--- config.mk ---
export PLATFORM = ihp-sg13g2
export DESIGN_NAME = lut_eval_seq
export DESIGN_NICKNAME = d
export VERILOG_FILES = /design/src/rtl/lut_eval_pkg.sv /design/src/rtl/lut_eval_core.sv /design/src/rtl/lut_eval_seq.sv
export SDC_FILE = /design/constraint.sdc
export NUM_CORES = 1
export LEC_CHECK = 0
export ABC_AREA = 1
export BUFFER_PORTS_ARGS = -buffer_cell sg13g2_buf_4
export CAP_MARGIN = 20
export CORE_UTILIZATION = 45
export DETAILED_ROUTE_END_ITERATION = 16
export HOLD_SLACK_MARGIN = 0.12
export PLACE_DENSITY_LB_ADDON = 0.1
export SYNTH_ARGS = -nofsm -noshare
export SYNTH_HDL_FRONTEND = slang
export SYNTH_SLANG_ARGS = --single-unit
export TNS_END_PERCENT = 1
--- constraint.sdc ---
create_clock -name clk -period 1.9 [get_ports clk]
set_clock_uncertainty 0.15 [all_clocks]
set_input_delay 0.38 -clock clk [delete_from_list [all_inputs] [get_ports clk]]
set_output_delay 0.38 -clock clk [all_outputs]
set_load 0.02 [all_outputs]
--- src/rtl/lut_eval_pkg.sv ---
// Shared types and helpers for the LUT evaluator.
// Holds the sweep FSM state enum, table width helper and input limit.
package lut_eval_pkg;

  localparam int MAX_N_IN = 6;

  typedef enum logic [1:0] {
    IDLE,
    SWEEP,
    DONE
  } sweep_state_t;

  function automatic int tt_width(input int n);
    return 1 << n;
  endfunction

endpackage

--- src/rtl/lut_eval_core.sv ---
// Combinational truth-table lookup shared by eval and sweep.
// Ports: tt (table), sel (index), y (selected table bit).
module lut_eval_core
  import lut_eval_pkg::*;
#(
  parameter int N_IN = 4,
  parameter int TT_W = tt_width(N_IN)
) (
  input  logic [TT_W-1:0] tt,
  input  logic [N_IN-1:0] sel,
  output logic            y
);

  assign y = tt[sel];

endmodule

--- src/rtl/lut_eval_seq.sv ---
// Clocked N_IN-input LUT evaluator with valid/ready eval and self-sweep.
// Ports: cfg_* table load, in_*/out_* eval stream, sweep_* self-check.
module lut_eval_seq
  import lut_eval_pkg::*;
#(
  parameter  int N_IN  = 4,
  parameter  int CNT_W = 16,
  localparam int TT_W  = tt_width(N_IN)
) (
  input  logic             clk,
  input  logic             rst_n,
  input  logic             cfg_valid,
  output logic             cfg_ready,
  input  logic [TT_W-1:0]  cfg_tt,
  input  logic             in_valid,
  output logic             in_ready,
  input  logic [N_IN-1:0]  in_vec,
  output logic             out_valid,
  input  logic             out_ready,
  output logic             out_bit,
  input  logic             sweep_start,
  output logic             sweep_busy,
  output logic             sweep_done,
  output logic [TT_W-1:0]  sweep_sig,
  output logic             sweep_match,
  output logic [CNT_W-1:0] eval_count
);

  localparam logic [N_IN:0] IDX_LAST = (N_IN+1)'(TT_W - 1);

  sweep_state_t    state_q;
  sweep_state_t    state_d;
  logic [N_IN:0]   idx_q;
  logic [TT_W-1:0] tt_reg;
  logic [N_IN-1:0] lut_sel;
  logic            lut_y;
  logic            cfg_fire;
  logic            in_fire;
  logic            sweep_go;
  logic            in_sweep;

  assign in_sweep   = (state_q == SWEEP);
  assign cfg_ready  = (state_q == IDLE) && !out_valid;
  assign in_ready   = (state_q == IDLE) && (!out_valid || out_ready);
  assign cfg_fire   = cfg_valid && cfg_ready;
  assign in_fire    = in_valid && in_ready;
  // a load in the same cycle wins; the sweep request is dropped
  assign sweep_go   = sweep_start && cfg_ready && !cfg_valid;
  assign sweep_busy = (state_q != IDLE);
  assign sweep_done = (state_q == DONE);

  // sweep drives the real lookup path so it checks the eval mux
  assign lut_sel = in_sweep ? idx_q[N_IN-1:0] : in_vec;

  lut_eval_core #(
    .N_IN (N_IN),
    .TT_W (TT_W)
  ) u_core (
    .tt  (tt_reg),
    .sel (lut_sel),
    .y   (lut_y)
  );

  always_comb begin
    state_d = state_q;
    unique case (state_q)
      IDLE:    if (sweep_go) state_d = SWEEP;
      SWEEP:   if (idx_q == IDX_LAST) state_d = DONE;
      DONE:    state_d = IDLE;
      default: state_d = IDLE;
    endcase
  end

  always_ff @(posedge clk or negedge rst_n) begin
    if (!rst_n) begin
      state_q     <= IDLE;
      idx_q       <= '0;
      sweep_sig   <= '0;
      sweep_match <= 1'b0;
    end else begin
      state_q <= state_d;
      if (sweep_go) begin
        idx_q     <= '0;
        sweep_sig <= '0;
      end else if (in_sweep) begin
        sweep_sig[idx_q[N_IN-1:0]] <= lut_y;
        idx_q <= idx_q + 1'b1;
      end
      if (state_q == DONE)
        sweep_match <= (sweep_sig == tt_reg);
    end
  end

  always_ff @(posedge clk or negedge rst_n) begin
    if (!rst_n) begin
      tt_reg     <= '0;
      out_valid  <= 1'b0;
      out_bit    <= 1'b0;
      eval_count <= '0;
    end else begin
      if (cfg_fire)
        tt_reg <= cfg_tt;
      if (in_fire) begin
        out_valid <= 1'b1;
        out_bit   <= lut_y;
      end else if (out_ready) begin
        out_valid <= 1'b0;
      end
      if (cfg_fire)
        eval_count <= '0;
      else if (in_fire && (eval_count != '1))
        eval_count <= eval_count + 1'b1;
    end
  end

endmodule

* Word level (Yosys, flattened, before mapping) *
Index checks and enable logic that the tools add are counted.

operators by class
  $add $sub $neg = 2
  magnitude comparators = 3
  eq/ne operators = 7
  multiplexer cells = 17
  reduce and logical (&&, ||, !) cells = 17

operators by type and width
  operator                                                                              count
  16-bit 2-to-1 mux                                                                     4
  16-bit by 1-bit adder with 16-bit output (second input constant)                      1
  16-bit bitwise mux                                                                    1
  16-bit equality test                                                                  1
  16-bit inequality test (second input constant)                                        1
  4-bit by 5-bit < comparator with 1-bit output (second input constant)                 2
  5-bit 2-to-1 mux                                                                      2
  1-bit logical AND                                                                     8
  2-bit nonzero test                                                                    4
  5-bit by 1-bit adder with 5-bit output (second input constant)                        1
  5-bit by 4-bit equality test with 1-bit output (second input constant)                1
  1-bit binary-select mux with 4-bit select                                             1
  1-bit demux with 4-bit select                                                         1
  4-bit by 1-bit greater-or-equal comparator with 1-bit output (second input constant)  1
  1-bit 2-to-1 mux                                                                      4
  2-bit 2-to-1 mux                                                                      2
  4-bit 2-to-1 mux                                                                      1
  2-bit one-hot mux with 2 select lines                                                 1
  2-bit by 1-bit equality test with 1-bit output (second input constant)                1
  2-bit equality test (second input constant)                                           1
  1-bit zero test                                                                       2
  2-bit zero test                                                                       1
  2-bit by 1-bit inequality test with 1-bit output (second input constant)              1
  2-bit inequality test (second input constant)                                         1
  other kinds (2)                                                                       2

word-level totals
  register bits = 58
  output and inout port bits = 39
  logic and storage cells = 54

* Logic depth before layout (Yosys ltp) *
Gate-level depths: netlist of the first run.

  depth in word-level cells = 7
  mapped depth = 15
  gate-level depth less buffers = 13

* Modules after synthesis *
Synthesis of the first run repeated with hierarchy kept, for this count alone.

unflattened totals
  cells, all modules = 364
  area total of the unflattened synthesis = 5,660.9 sq um

by module, submodules not included
  module         times used  cells an instance  area an instance (sq um)  seq. area each (sq um)
  lut_eval_seq   1           327                5,283.5                   2,841.4
  lut_eval_core  1           37                 377.4                     0.0

* Worst setup path before layout of the first run *
Ideal clock, no wire load.

  path type = reg2reg
  start point = register eval_count[0]
  end point = register eval_count[2]
  arrival = 1,557 ps
  required time = 1,630 ps
  path slack = 73 ps
  cell stages (with the launch flop) = 12
  path buffers = 1
  clock period less this slack = 1,827 ps
  cells stage by stage = dfrbpq_1 -> nand2_2 -> nor3_2 -> nand4_1 -> nor3_2 -> nand4_1 -> nor3_2 -> nand3_1 -> nand2_2 -> buf_8 -> nand3_1 -> nand2_1

on the way
  cells in the longest elaborated chain, start to end = 3
  elaborated cells between the ends (all ways) = 6
  classes of those cells = add/sub: 1; eq/ne: 1; mux: 2; reduce/logical: 2

RTL lines
  item                                                                                RTL line                                  text
  start: declaration                                                                  lut_eval_seq.sv:26                        output logic [CNT_W-1:0] eval_count
  start signal: assignment                                                            lut_eval_seq.sv:112                       eval_count <= eval_count + 1'b1;
  16-bit by 1-bit adder with 16-bit output or 16-bit inequality test (tied branches)  lut_eval_seq.sv:112, lut_eval_seq.sv:111
  16-bit 2-to-1 mux or 1-bit logical AND (tied branches)                              lut_eval_seq.sv:111                       else if (in_fire && (eval_count != '1))
  16-bit 2-to-1 mux or 2-bit nonzero test (tied branches)                             --

Several ways; a longest one is shown, not always the timed one. The select of a mux whose other input is x is not followed.
A chain may end at the register's enable or synchronous reset.

* Worst setup path in the final report of the first run *
  start point = register state_q[1]
  end point = register sweep_sig[15]

on the way
  cells in the longest elaborated chain, start to end = 7
  elaborated cells between the ends (all ways) = 12
  classes of those cells = eq/ne: 1; mux: 6; reduce/logical: 5

RTL lines
  item                                            RTL line             text
  start: declaration                              lut_eval_seq.sv:31   sweep_state_t state_q;
  start signal: assignment                        lut_eval_seq.sv:81   state_q <= state_d;
  2-bit by 1-bit equality test with 1-bit output  lut_eval_seq.sv:42   assign in_sweep = (state_q == SWEEP);
  4-bit 2-to-1 mux                                lut_eval_seq.sv:53   assign lut_sel = in_sweep ? idx_q[N_IN-1:0] : in_vec;
  1-bit binary-select mux with 4-bit select       lut_eval_core.sv:14  assign y = tt[sel];
  1-bit 2-to-1 mux (not written as such)          lut_eval_core.sv:14
  16-bit bitwise mux                              lut_eval_seq.sv:86   sweep_sig[idx_q[N_IN-1:0]] <= lut_y;
  16-bit 2-to-1 mux                               lut_eval_seq.sv:85   end else if (in_sweep) begin
  16-bit 2-to-1 mux                               lut_eval_seq.sv:82   if (sweep_go) begin
  end signal: indexed assignment                  lut_eval_seq.sv:86
  end: declaration                                lut_eval_seq.sv:24   output logic [TT_W-1:0] sweep_sig,

Several ways; a longest one is shown, not always the timed one. The select of a mux whose other input is x is not followed.

==> results of run 1 <==
[kinds of logic (layout without fill, tap and decap cells)]
family | count (synthesis) | in the layout | share of synthesized area
XOR/XNOR | 16 | 16 | 0.04078
multiplexers | 10 | 10 | 0.03186
flip-flops | 58 | 58 | 0.4989
AND/OR/NAND/NOR | 197 | 197 | 0.2851
AO/OA/AOI/OAI | 48 | 48 | 0.07709
buffers and inverters | 60 | 202 | 0.06626
[cell usage in the layout, fill, tap and decap left out, drive strengths merged, types with 8 or more instances in the layout]
master / netlist / routed
nand2: 59 / 59
inv: 48 / 54
nand4: 8 / 8
nor2: 63 / 63
buf: 12 / 130
xor2: 10 / 10
o21ai: 33 / 33
mux2: 10 / 10
nand3: 24 / 24
dlygate4sd3: 0 / 18
nor3: 16 / 16
nor2b: 15 / 15
dfrbpq: 58 / 58
a21oi: 14 / 14
[per-layer routing]
layer | global-route usage | wire [um]
Metal3 | 0.1152 | 4915
Metal4 | 0 | 315
Metal2 | 0.2102 | 6706
Metal5 | 0 | 5
[critical path: cells and delay by family (launching register included)]
kind                   cells  cell delay (ns)
flip-flops                 1             0.18
AND/OR/NAND/NOR            7             0.47
buffers and inverters      5             0.54
AO/OA/AOI/OAI              3             0.27
[worst max path at each step]
stage	endpoint	slack [ns]	cells past startpoint
3_5_place_dp	sweep_sig[0]$_DFFE_PN0P_	0.005	14
6_report	sweep_sig[15]$_DFFE_PN0P_	0.16	15
3_3_place_gp	sweep_sig[0]$_DFFE_PN0P_	0.05	11
2_1_floorplan	eval_count[2]$_DFFE_PN0P_	0.07	11
4_1_cts	sweep_sig[0]$_DFFE_PN0P_	0.04	13
5_1_grt	sweep_sig[0]$_DFFE_PN0P_	-0.0006	14
[report_power, final]
group | switching [mW] | internal, mW | total, mW
clock network | 0.366 | 0.643 | 1.01
logic | 1.03 | 0.918 | 1.95
registers | 0.283 | 2.29 | 2.57
total | 1.68 | 3.85 | 5.53
[final cells by class]
class	count	share of cell area
inverters	48	0.03454
repair buffers	131	0.2101
clock inverters	6	0.004288
clock buffers	17	0.05145
multi-input cells	271	0.3266
flip-flops and latches	58	0.3730
[repair_timing]
item,4_1_cts,5_1_grt
gates cloned,0,0
endpoints found under the setup margin,1,16
pin swaps,0,2
setup buffers,0,9
gates resized for setup,2,8
hold buffers,18,0
endpoints found under the hold margin,19,0
==> results.toml, run 1 <==
[synth]
synth-seq-area-share = 0.4989
yosys_register_bits = 58
synth_largest_area_cell = "dfrbpq_1"
syn-instance-count = 389
synth_area_sq_um = 5695
syn_avg_cell_area_sq_um = 14.64
yosysUniqueCellTypes = 25
synth_commonest_cells = "63 x nor2_1, 58 x dfrbpq_1, 56 x nand2_1"
ys.flop_type = "dfrbpq_1"
yosys_warnings = 1
synth.most_common_cell = "nor2_1"
synth.area.top_cells = "dfrbpq_1 50%, nor2_1 8.0%, nand2_1 7.1%"
synth_top_area_frac = 0.4989
synth_nets = 415

[worst_setup_path]
cp-end-kind = "flip-flop"
cp.required_ns = 1.96
r2r_slack_ns = 0.16
reg2reg_depth = 15
worst_path_max_delay_cell = "dfrbpq_1"
worstSetupPathType = "flip-flop to flip-flop"
cp_slowest_stage_delay_ns = 0.18
worst-path-max-fanout = 8
path_cells = "inv_1 > nand2_2 > buf_1 > nor2_1 > a21oi_1 > buf_2 > nand2_1 > nand3_1 > nand3_1 > nand2_1 > o21ai_1 > buf_4 > buf_1 > nand2_1 > o21ai_1"
start_kind = "flip-flop"
r2r-start = "state_q[1]$_DFFE_PN0P_"
r2r-end = "sweep_sig[15]$_DFFE_PN0P_"
arrival_ns = 1.80
worstSetupStartpoint = "state_q[1]$_DFFE_PN0P_"
crit_path_frequent_cell = "nand2_1"

[die]
die_height_um = 147.5
fp.dieArea_sq_um = 21760
rows = 29
start_util = 0.4646
die_w_um = 147.5
pin_count = 65
core_sq_um = 12260
nWellTaps = 0

[cells_and_area]
fillers = 655
fin_util = 0.6213
stdcell_area_sq_um = 7617
register_area_sq_um = 2841
diodes = 0
final_cells = 531
area_growth_pct = 33.74
drive_gt1_frac = 0.1902
nNetsFinal = 553
multi_input_area_sq_um = 2488

[place]
dp.cells = 481
dpl_cell_area_sq_um = 6806
numPortBuffers = 64
dp_hpwl_um = 9143
dp_slack_ns = 0.004744
gp_congestion = 0.4896

[detailed_routing]
first_pass_iters = 4
drc_errors = 0
vias = 2936
routed_wl_um = 11940
post_drt_wl_per_cell_um = 22.49
vias_per_cell = 5.529
drtAntennaViolNets = 0
first_iter_violations = 193

[clock_tree]
cts_tree = "done"
clock_sinks = 58
clock_latency_ns = 0.34
cts_root_buf = "buf_4"
cts_buffers = 17
htreeDepth = 4
clk_pin_slew_worst_paths_ns = 0.03
cts_max_path_buffers = 2

[power_and_ir_drop]
p_leak_nw = 342.3
p_per_area_nw_per_um2 = 726.3
fin_total_pwr_mw = 5.532
vdd_drop_max_uv = 7285

[status]
status = "finished with violations"
violations = "fanout limit"

[min_path]
hold_class = "flip-flop to flip-flop"
hold_path_startpoint = "eval_count[15]$_DFFE_PN0P_"
min_path_cells = 2
holdPathEnd = "eval_count[15]$_DFFE_PN0P_"

[timing]
setup_slack_ns = 0.1632
hold_viol = 0
fmax_ghz = 0.5758
tightest_slew_ns = 0.3243
finalCritPeriodShare = 0.9141
setup_viol = 0
drv_fanout = 1
holdWs_ns = 0.1637
drv_slew = 0
finalCriticalPeriod_ns = 1.737
slew_headroom = 0.8707
finalSetupTns_ns = 0

[global_routing]
antenna_found_initial = 0
grt_use_total = 0.07854
grt-ovfl-total = 0
grt_pass1_wl_um = 18860
grt_max_degree = 17
grt_pass1_vias = 2939

[job]
cap_violations = 0
(Power assumes the default switching activity.)
==> run 2: changes to the inputs <==
Settings changed: CORE_UTILIZATION 45 to 56, SYNTH_HIERARCHICAL from default to 1.
Clock period 1.9 ns to 1.7 ns, I/O delays scaled along.
==> run 2 against run 1 <==
Effect of this change:
- the flow finishes with violations (fanout limit, setup timing)
- highest routed layer is now Metal4
- setup slack got worse by 0.17 ns
- wire length fell by 0.66%
- register-to-register slack got worse by 0.17 ns
- largest power group unchanged
==> results.toml, run 2 <==
[synth]
synth.area.top_cells = "dfrbpq_1 50%, nand2_1 7.3%, nand3_1 5.9%"
synth_nets = 390
yosys_register_bits = 58
synth_top_area_frac = 0.5019
synth-seq-area-share = 0.5019
synth_area_sq_um = 5661
synth.most_common_cell = "dfrbpq_1"
ys.flop_type = "dfrbpq_1"
syn-instance-count = 364
synth_largest_area_cell = "dfrbpq_1"
yosysUniqueCellTypes = 27
yosys_warnings = 4
syn_avg_cell_area_sq_um = 15.55
synth_commonest_cells = "58 x dfrbpq_1, 57 x nand2_1, 39 x inv_1, 39 x nor2_1, 37 x nand3_1"

[die]
fp.dieArea_sq_um = 18370
start_util = 0.5769
die_height_um = 135.5
pin_count = 65
core_sq_um = 9812
rows = 26
die_w_um = 135.5
nWellTaps = 0

[worst_setup_path]
worst-path-stages = 11
cp_slowest_stage_delay_ns = 0.22
r2r-end = "eval_count[11]$_DFFE_PN0P_"
worstSetupPathType = "flip-flop to flip-flop"
start_kind = "flip-flop"
worst_path_max_delay_cell = "dfrbpq_2"
cp_num_buf_inv = 1
crit_family = "simple AND/OR/NAND/NOR gates"
worstSetupStartpoint = "eval_count[2]$_DFFE_PN0P_"
r2r_slack_ns = -0.003
path_cells = "inv_4 > nor3_2 > nand4_1 > nor3_2 > nand4_1 > nor3_2 > nand3_1 > nand2_2 > nand2_2 > nand2_1 > nand2_1"
setup.worst_path.end = "eval_count[11]$_DFFE_PN0P_"
arrival_ns = 1.76
r2r-start = "eval_count[2]$_DFFE_PN0P_"
cp-end-kind = "flip-flop"
reg2reg_depth = 11
worst-path-max-fanout = 7
crit_path_frequent_cell = "nor3_2"
cp.required_ns = 1.76

[cells_and_area]
drive_gt1_frac = 0.2169
register_area_sq_um = 2849
fillers = 423
layout_common_cells = "67 x buf_4, 55 x nand2_1, 54 x buf_1, 54 x dfrbpq_1, 42 x inv_1"
multi_input_area_sq_um = 2424
diodes = 0
final_common_cell = "buf_4"
area_growth_pct = 36.06
nNetsFinal = 534
fin_util = 0.7849

[timing]
hold_viol = 0
fmax_ghz = 0.5872
drv_slew = 0
setup_slack_ns = -0.003094
drv_fanout = 1
tightest_slew_ns = 0.2368
slew_headroom = 0.9056
rsz0062_at_grt = "true"
finalCritPeriodShare = 1.002
setup_viol = 1
finalCriticalPeriod_ns = 1.703

[job]
cap_violations = 0

[global_routing]
grt.metal2_usage = 0.2299
grt_busiest_layer = "Metal2"
grt_pass1_vias = 2922
grt_max_degree = 17
grt_pass1_wl_um = 18730
metal4_usage = 0
metal3_usage = 0.1505
antenna_found_initial = 0
grt_use_total = 0.09293
grt-ovfl-total = 0

[place]
dp_hpwl_um = 8824
numPortBuffers = 64
gp_congestion = 0.5454

[clock_tree]
cts_tree = "done"
cts_root_buf = "buf_4"
cts_buffers = 17
clock_latency_ns = 0.33
cts_max_path_buffers = 2
clk_pin_slew_worst_paths_ns = 0.03
clock_sinks = 58
htreeDepth = 4

[power_and_ir_drop]
p_clk_frac = 0.184
seqPwrFrac = 0.459
intPower_mw = 4.465
p_leak_nw = 193.5
vdd_drop_max_uv = 5044
p_per_area_nw_per_um2 = 841.0
power.switching_mw = 2.012
swShare = 0.3106
fin_total_pwr_mw = 6.478
pwr-share-comb = 0.357

[detailed_routing]
post_drt_wl_per_cell_um = 22.77
drtAntennaViolNets = 0
drc_errors = 0
first_iter_violations = 213
vias_per_cell = 5.622
vias = 2929
first_pass_iters = 4
routed_wl_um = 11860

[min_path]
hold_class = "primary input to flip-flop"

[status]
status = "finished with violations"
violations = "fanout limit, setup timing"
## run 2: repair_timing
action,in CTS,in global routing
hold endpoints to repair,20,0
hold buffers,18,0
resized for setup,3,7
pin swaps,9,3
endpoints found under the setup margin,13,33
setup buffers,7,3
## run 2: kinds of logic (layout without fill, tap and decap cells)
family                 after synthesis  in the layout  synth area share
flip-flops                          58             58            0.5019
AO/OA/AOI/OAI                       51             51           0.08237
XOR/XNOR                            16             16           0.04103
AND/OR/NAND/NOR                    174            174            0.2587
multiplexers                        14             14           0.04487
buffers and inverters               51            208           0.07115
## run 2: through the flow
step | hold WS, ns | setup TNS, ns | worst slack (ns) | cells | cell area (sq um)
6_report | 0.1377 | -0.003094 | -0.003094 | 521 | 7702
3_3_place_gp | 0.1327 | 0 | 0.02252 | 461 | 6809
5_1_grt | 0.1260 | -2.279 | -0.1472 | 521 | 7702
2_1_floorplan | 0.1188 | -0.5639 | -0.05458 | 364 | 5666
4_1_cts | 0.1235 | -0.01003 | -0.003422 | 518 | 7662
3_5_place_dp | 0.1422 | -0.5250 | -0.07602 | 461 | 6809
## run 2: worst min-delay path: cells and delay by family
kind                   cells  cell delay (ns)
buffers and inverters      1             0.06
AO/OA/AOI/OAI              1             0.07
AND/OR/NAND/NOR            1             0.11
## run 2: worst min path at each step
| stage | startpoint | end | slack [ns] | cells past startpoint |
|---|---|---|---|---|
| after CTS | in_valid | out_bit$_DFFE_PN0P_ | 0.12 | 3 |
| final | in_valid | out_bit$_DFFE_PN0P_ | 0.14 | 3 |
| after detailed placement | idx_q[4]$_DFFE_PN0P_ | state_q[1]$_DFFE_PN0P_ | 0.14 | 1 |
| after global routing | in_valid | out_bit$_DFFE_PN0P_ | 0.13 | 3 |
| after global placement | idx_q[4]$_DFFE_PN0P_ | state_q[1]$_DFFE_PN0P_ | 0.13 | 1 |
| after floorplan | idx_q[4]$_DFFE_PN0P_ | state_q[1]$_DFFE_PN0P_ | 0.12 | 1 |
## run 2: area by class of cell
cell class                      instances  share of cell area
Clock buffer                           26             0.05936
Clock inverter                          6            0.004240
Inverter                               41             0.03416
Multi-Input combinational cell        255              0.3147
Sequential cell                        58              0.3698
Timing Repair Buffer                  135              0.2177
## run 2: power groups by stage
stage	logic (mW)	registers (mW)	clock network [mW]
6_report	2.31	2.97	1.19
5_1_grt	2.54	3.04	1.28
4_1_cts	2.27	2.97	1.22
3_5_place_dp	2.20	2.99	0
3_3_place_gp	2.15	2.99	0
2_1_floorplan	1.28	3.02	0
## run 2: layer usage
| layer | up-vias | wire, um |
|---|---|---|
| Metal4 | 0 | 201 |
| Metal1 | 1559 | - |
| Metal2 | 1320 | 6254 |
| Metal3 | 50 | 5408 |
| Metal5 | - | 0 |
==> run 3: changes to the inputs <==
--- a/config.mk
+++ b/config.mk
@@ -9,5 +9,5 @@
 export BUFFER_PORTS_ARGS = -buffer_cell sg13g2_buf_4
 export CAP_MARGIN = 20
-export CORE_UTILIZATION = 56
+export CORE_UTILIZATION = 45
 export DETAILED_ROUTE_END_ITERATION = 16
 export HOLD_SLACK_MARGIN = 0.12
--- a/constraint.sdc
+++ b/constraint.sdc
@@ -3,3 +3,3 @@
 set_input_delay 0.34 -clock clk [delete_from_list [all_inputs] [get_ports clk]]
 set_output_delay 0.34 -clock clk [all_outputs]
-set_load 0.02 [all_outputs]
+set_load 0.01 [all_outputs]
==> run 3 against run 2 <==
Effect of this change:
- the run still ends with fanout limit, setup timing unresolved
- sequential power about the same
- flip-flop and latch count unchanged
- maximum frequency decreased by 1.3%
- first-iteration DRC count decreased by 48%
- via count decreased by 3.1%
- clock-buffer cell count decreased by 9
- critical endpoint is now eval_count[13]$_DFFE_PN0P_
==> results.toml, run 3 (synthesis results as in run 2) <==
[die]
start_util = 0.4617
rows = 29
fp.dieArea_sq_um = 21660
pin_count = 65
die_w_um = 147.2
nWellTaps = 0
core_sq_um = 12260
die_height_um = 147.2

[place]
dp_hpwl_um = 9418
dp_slack_ns = 0.001340
numPortBuffers = 64
gp_congestion = 0.5373

[worst_setup_path]
r2r_slack_ns = -0.02
worstSetupPathType = "flip-flop to flip-flop"
arrival_ns = 1.78
cp.required_ns = 1.75
r2r-start = "eval_count[0]$_DFFE_PN0P_"
worst-path-max-fanout = 7
r2r-end = "eval_count[13]$_DFFE_PN0P_"
reg2reg_depth = 11
cp-end-kind = "flip-flop"
start_kind = "flip-flop"

[clock_tree]
post-cts-setup-buffers = 0
htreeDepth = 4
clock_latency_ns = 0.33
clk_pin_slew_worst_paths_ns = 0.03
cts_buffers = 17
cts_tree = "done"
cts_root_buf = "buf_4"
cts_max_path_buffers = 2
clock_sinks = 58

[status]
status = "finished with violations"
violations = "fanout limit, setup timing"

[cells_and_area]
fillers = 650
drive_gt1_frac = 0.2266
nNetsFinal = 525
register_area_sq_um = 2845
layout_common_cells = "66 x buf_4, 56 x dfrbpq_1, 53 x nand2_1"
multi_input_area_sq_um = 2431
area_growth_pct = 33.43
diodes = 0
final_common_cell = "buf_4"

[power_and_ir_drop]
fin_total_pwr_mw = 6.267
vdd_drop_max_uv = 9788
p_per_area_nw_per_um2 = 829.7
p_leak_nw = 347.7

[detailed_routing]
post_drt_wl_per_cell_um = 23.53
drc_errors = 0
vias = 2838
drtAntennaViolNets = 0
routed_wl_um = 11840
vias_per_cell = 5.642
first_iter_violations = 110
first_pass_iters = 4

[global_routing]
grt_max_degree = 17
grt_use_total = 0.07877
grt_pass1_wl_um = 19250
grt_pass1_vias = 3013
antenna_found_initial = 0
grt-ovfl-total = 0

[timing]
rsz0062_at_grt = "true"
setup_viol = 8
drv_slew = 0
hold_viol = 0
fmax_ghz = 0.5798
tightest_slew_ns = 0.2148
finalCriticalPeriod_ns = 1.725
finalCritPeriodShare = 1.015
drv_fanout = 1
setup_slack_ns = -0.02474
slew_headroom = 0.9144

[min_path]
hold_class = "flip-flop to flip-flop"
holdPathEnd = "state_q[1]$_DFFE_PN0P_"
min_path_cells = 1
hold_path_startpoint = "idx_q[4]$_DFFE_PN0P_"

[job]
cap_violations = 0
## run 3: worst max-delay path: stages (launching register included)
cell	delay [ns]
dfrbpq_1	0.19
nand2_2	0.08
nor3_2	0.09
nand4_1	0.15
nor3_2	0.15
nand4_1	0.17
nor3_2	0.11
nand3_1	0.13
nand2_2	0.11
buf_2	0.14
nand3_1	0.08
nand2_1	0.04
## run 3: layer usage
layer	GRT usage	part of all wire	vias up	wire length (um)
Metal2	0.1891	0.50	1278	5941
Metal4	0	0.020	0	233
Metal3	0.1323	0.48	36	5662
Metal1	-	-	1524	-
Metal5	0	0	-	0
## run 3: how the worst max path moves through the flow
stage                                    startpoint                    endpoint  slack (ns)  depth (start not counted)
final                     eval_count[0]$_DFFE_PN0P_  eval_count[13]$_DFFE_PN0P_       -0.02                         11
after global routing      eval_count[0]$_DFFE_PN0P_   eval_count[8]$_DFFE_PN0P_       -0.21                         11
after CTS                 eval_count[0]$_DFFE_PN0P_  eval_count[13]$_DFFE_PN0P_       -0.02                         11
after detailed placement  eval_count[3]$_DFFE_PN0P_   eval_count[8]$_DFFE_PN0P_       0.001                         11
after global placement                    in_vec[2]    sweep_sig[5]$_DFFE_PN0P_        0.05                         13
after floorplan           eval_count[0]$_DFFE_PN0P_  eval_count[10]$_DFFE_PN0P_       -0.04                         12
## run 3: power breakdown
| part | total, mW | switching, mW | internal, mW |
|---|---|---|---|
| registers | 2.95 | 0.352 | 2.60 |
| logic | 2.19 | 1.11 | 1.08 |
| clock network | 1.13 | 0.409 | 0.717 |
## run 3: final cells by class
| class | count | area share |
|---|---|---|
| inverters | 41 | 0.03387 |
| clock inverters | 6 | 0.004324 |
| repair buffers | 126 | 0.2114 |
| clock buffers | 17 | 0.05189 |
| flip-flops and latches | 58 | 0.3767 |
| multi-input cells | 255 | 0.3219 |
## run 3: timing repair
item | 4_1_cts | 5_1_grt
hold buffers | 18 | 0
endpoints found under the hold margin | 18 | 0
resized for setup | 2 | 6
endpoints found under the setup margin | 10 | 31
## run 3: per-stage QoR
| stage | hold slack, ns | TNS [ns] | util | instances | cell area (sq um) |
|---|---|---|---|---|---|
| final | 0.1473 | -0.1313 | 0.6161 | 503 | 7553 |
| after global routing | 0.1728 | -2.738 | 0.6161 | 503 | 7553 |
| after detailed placement | 0.1326 | 0 | 0.5557 | 462 | 6813 |
| after global placement | 0.1299 | 0 | 0.5557 | 462 | 6813 |
| after floorplan | 0.1188 | -0.4513 | - | 364 | 5661 |
| after CTS | 0.1441 | -0.1264 | 0.6148 | 503 | 7537 |
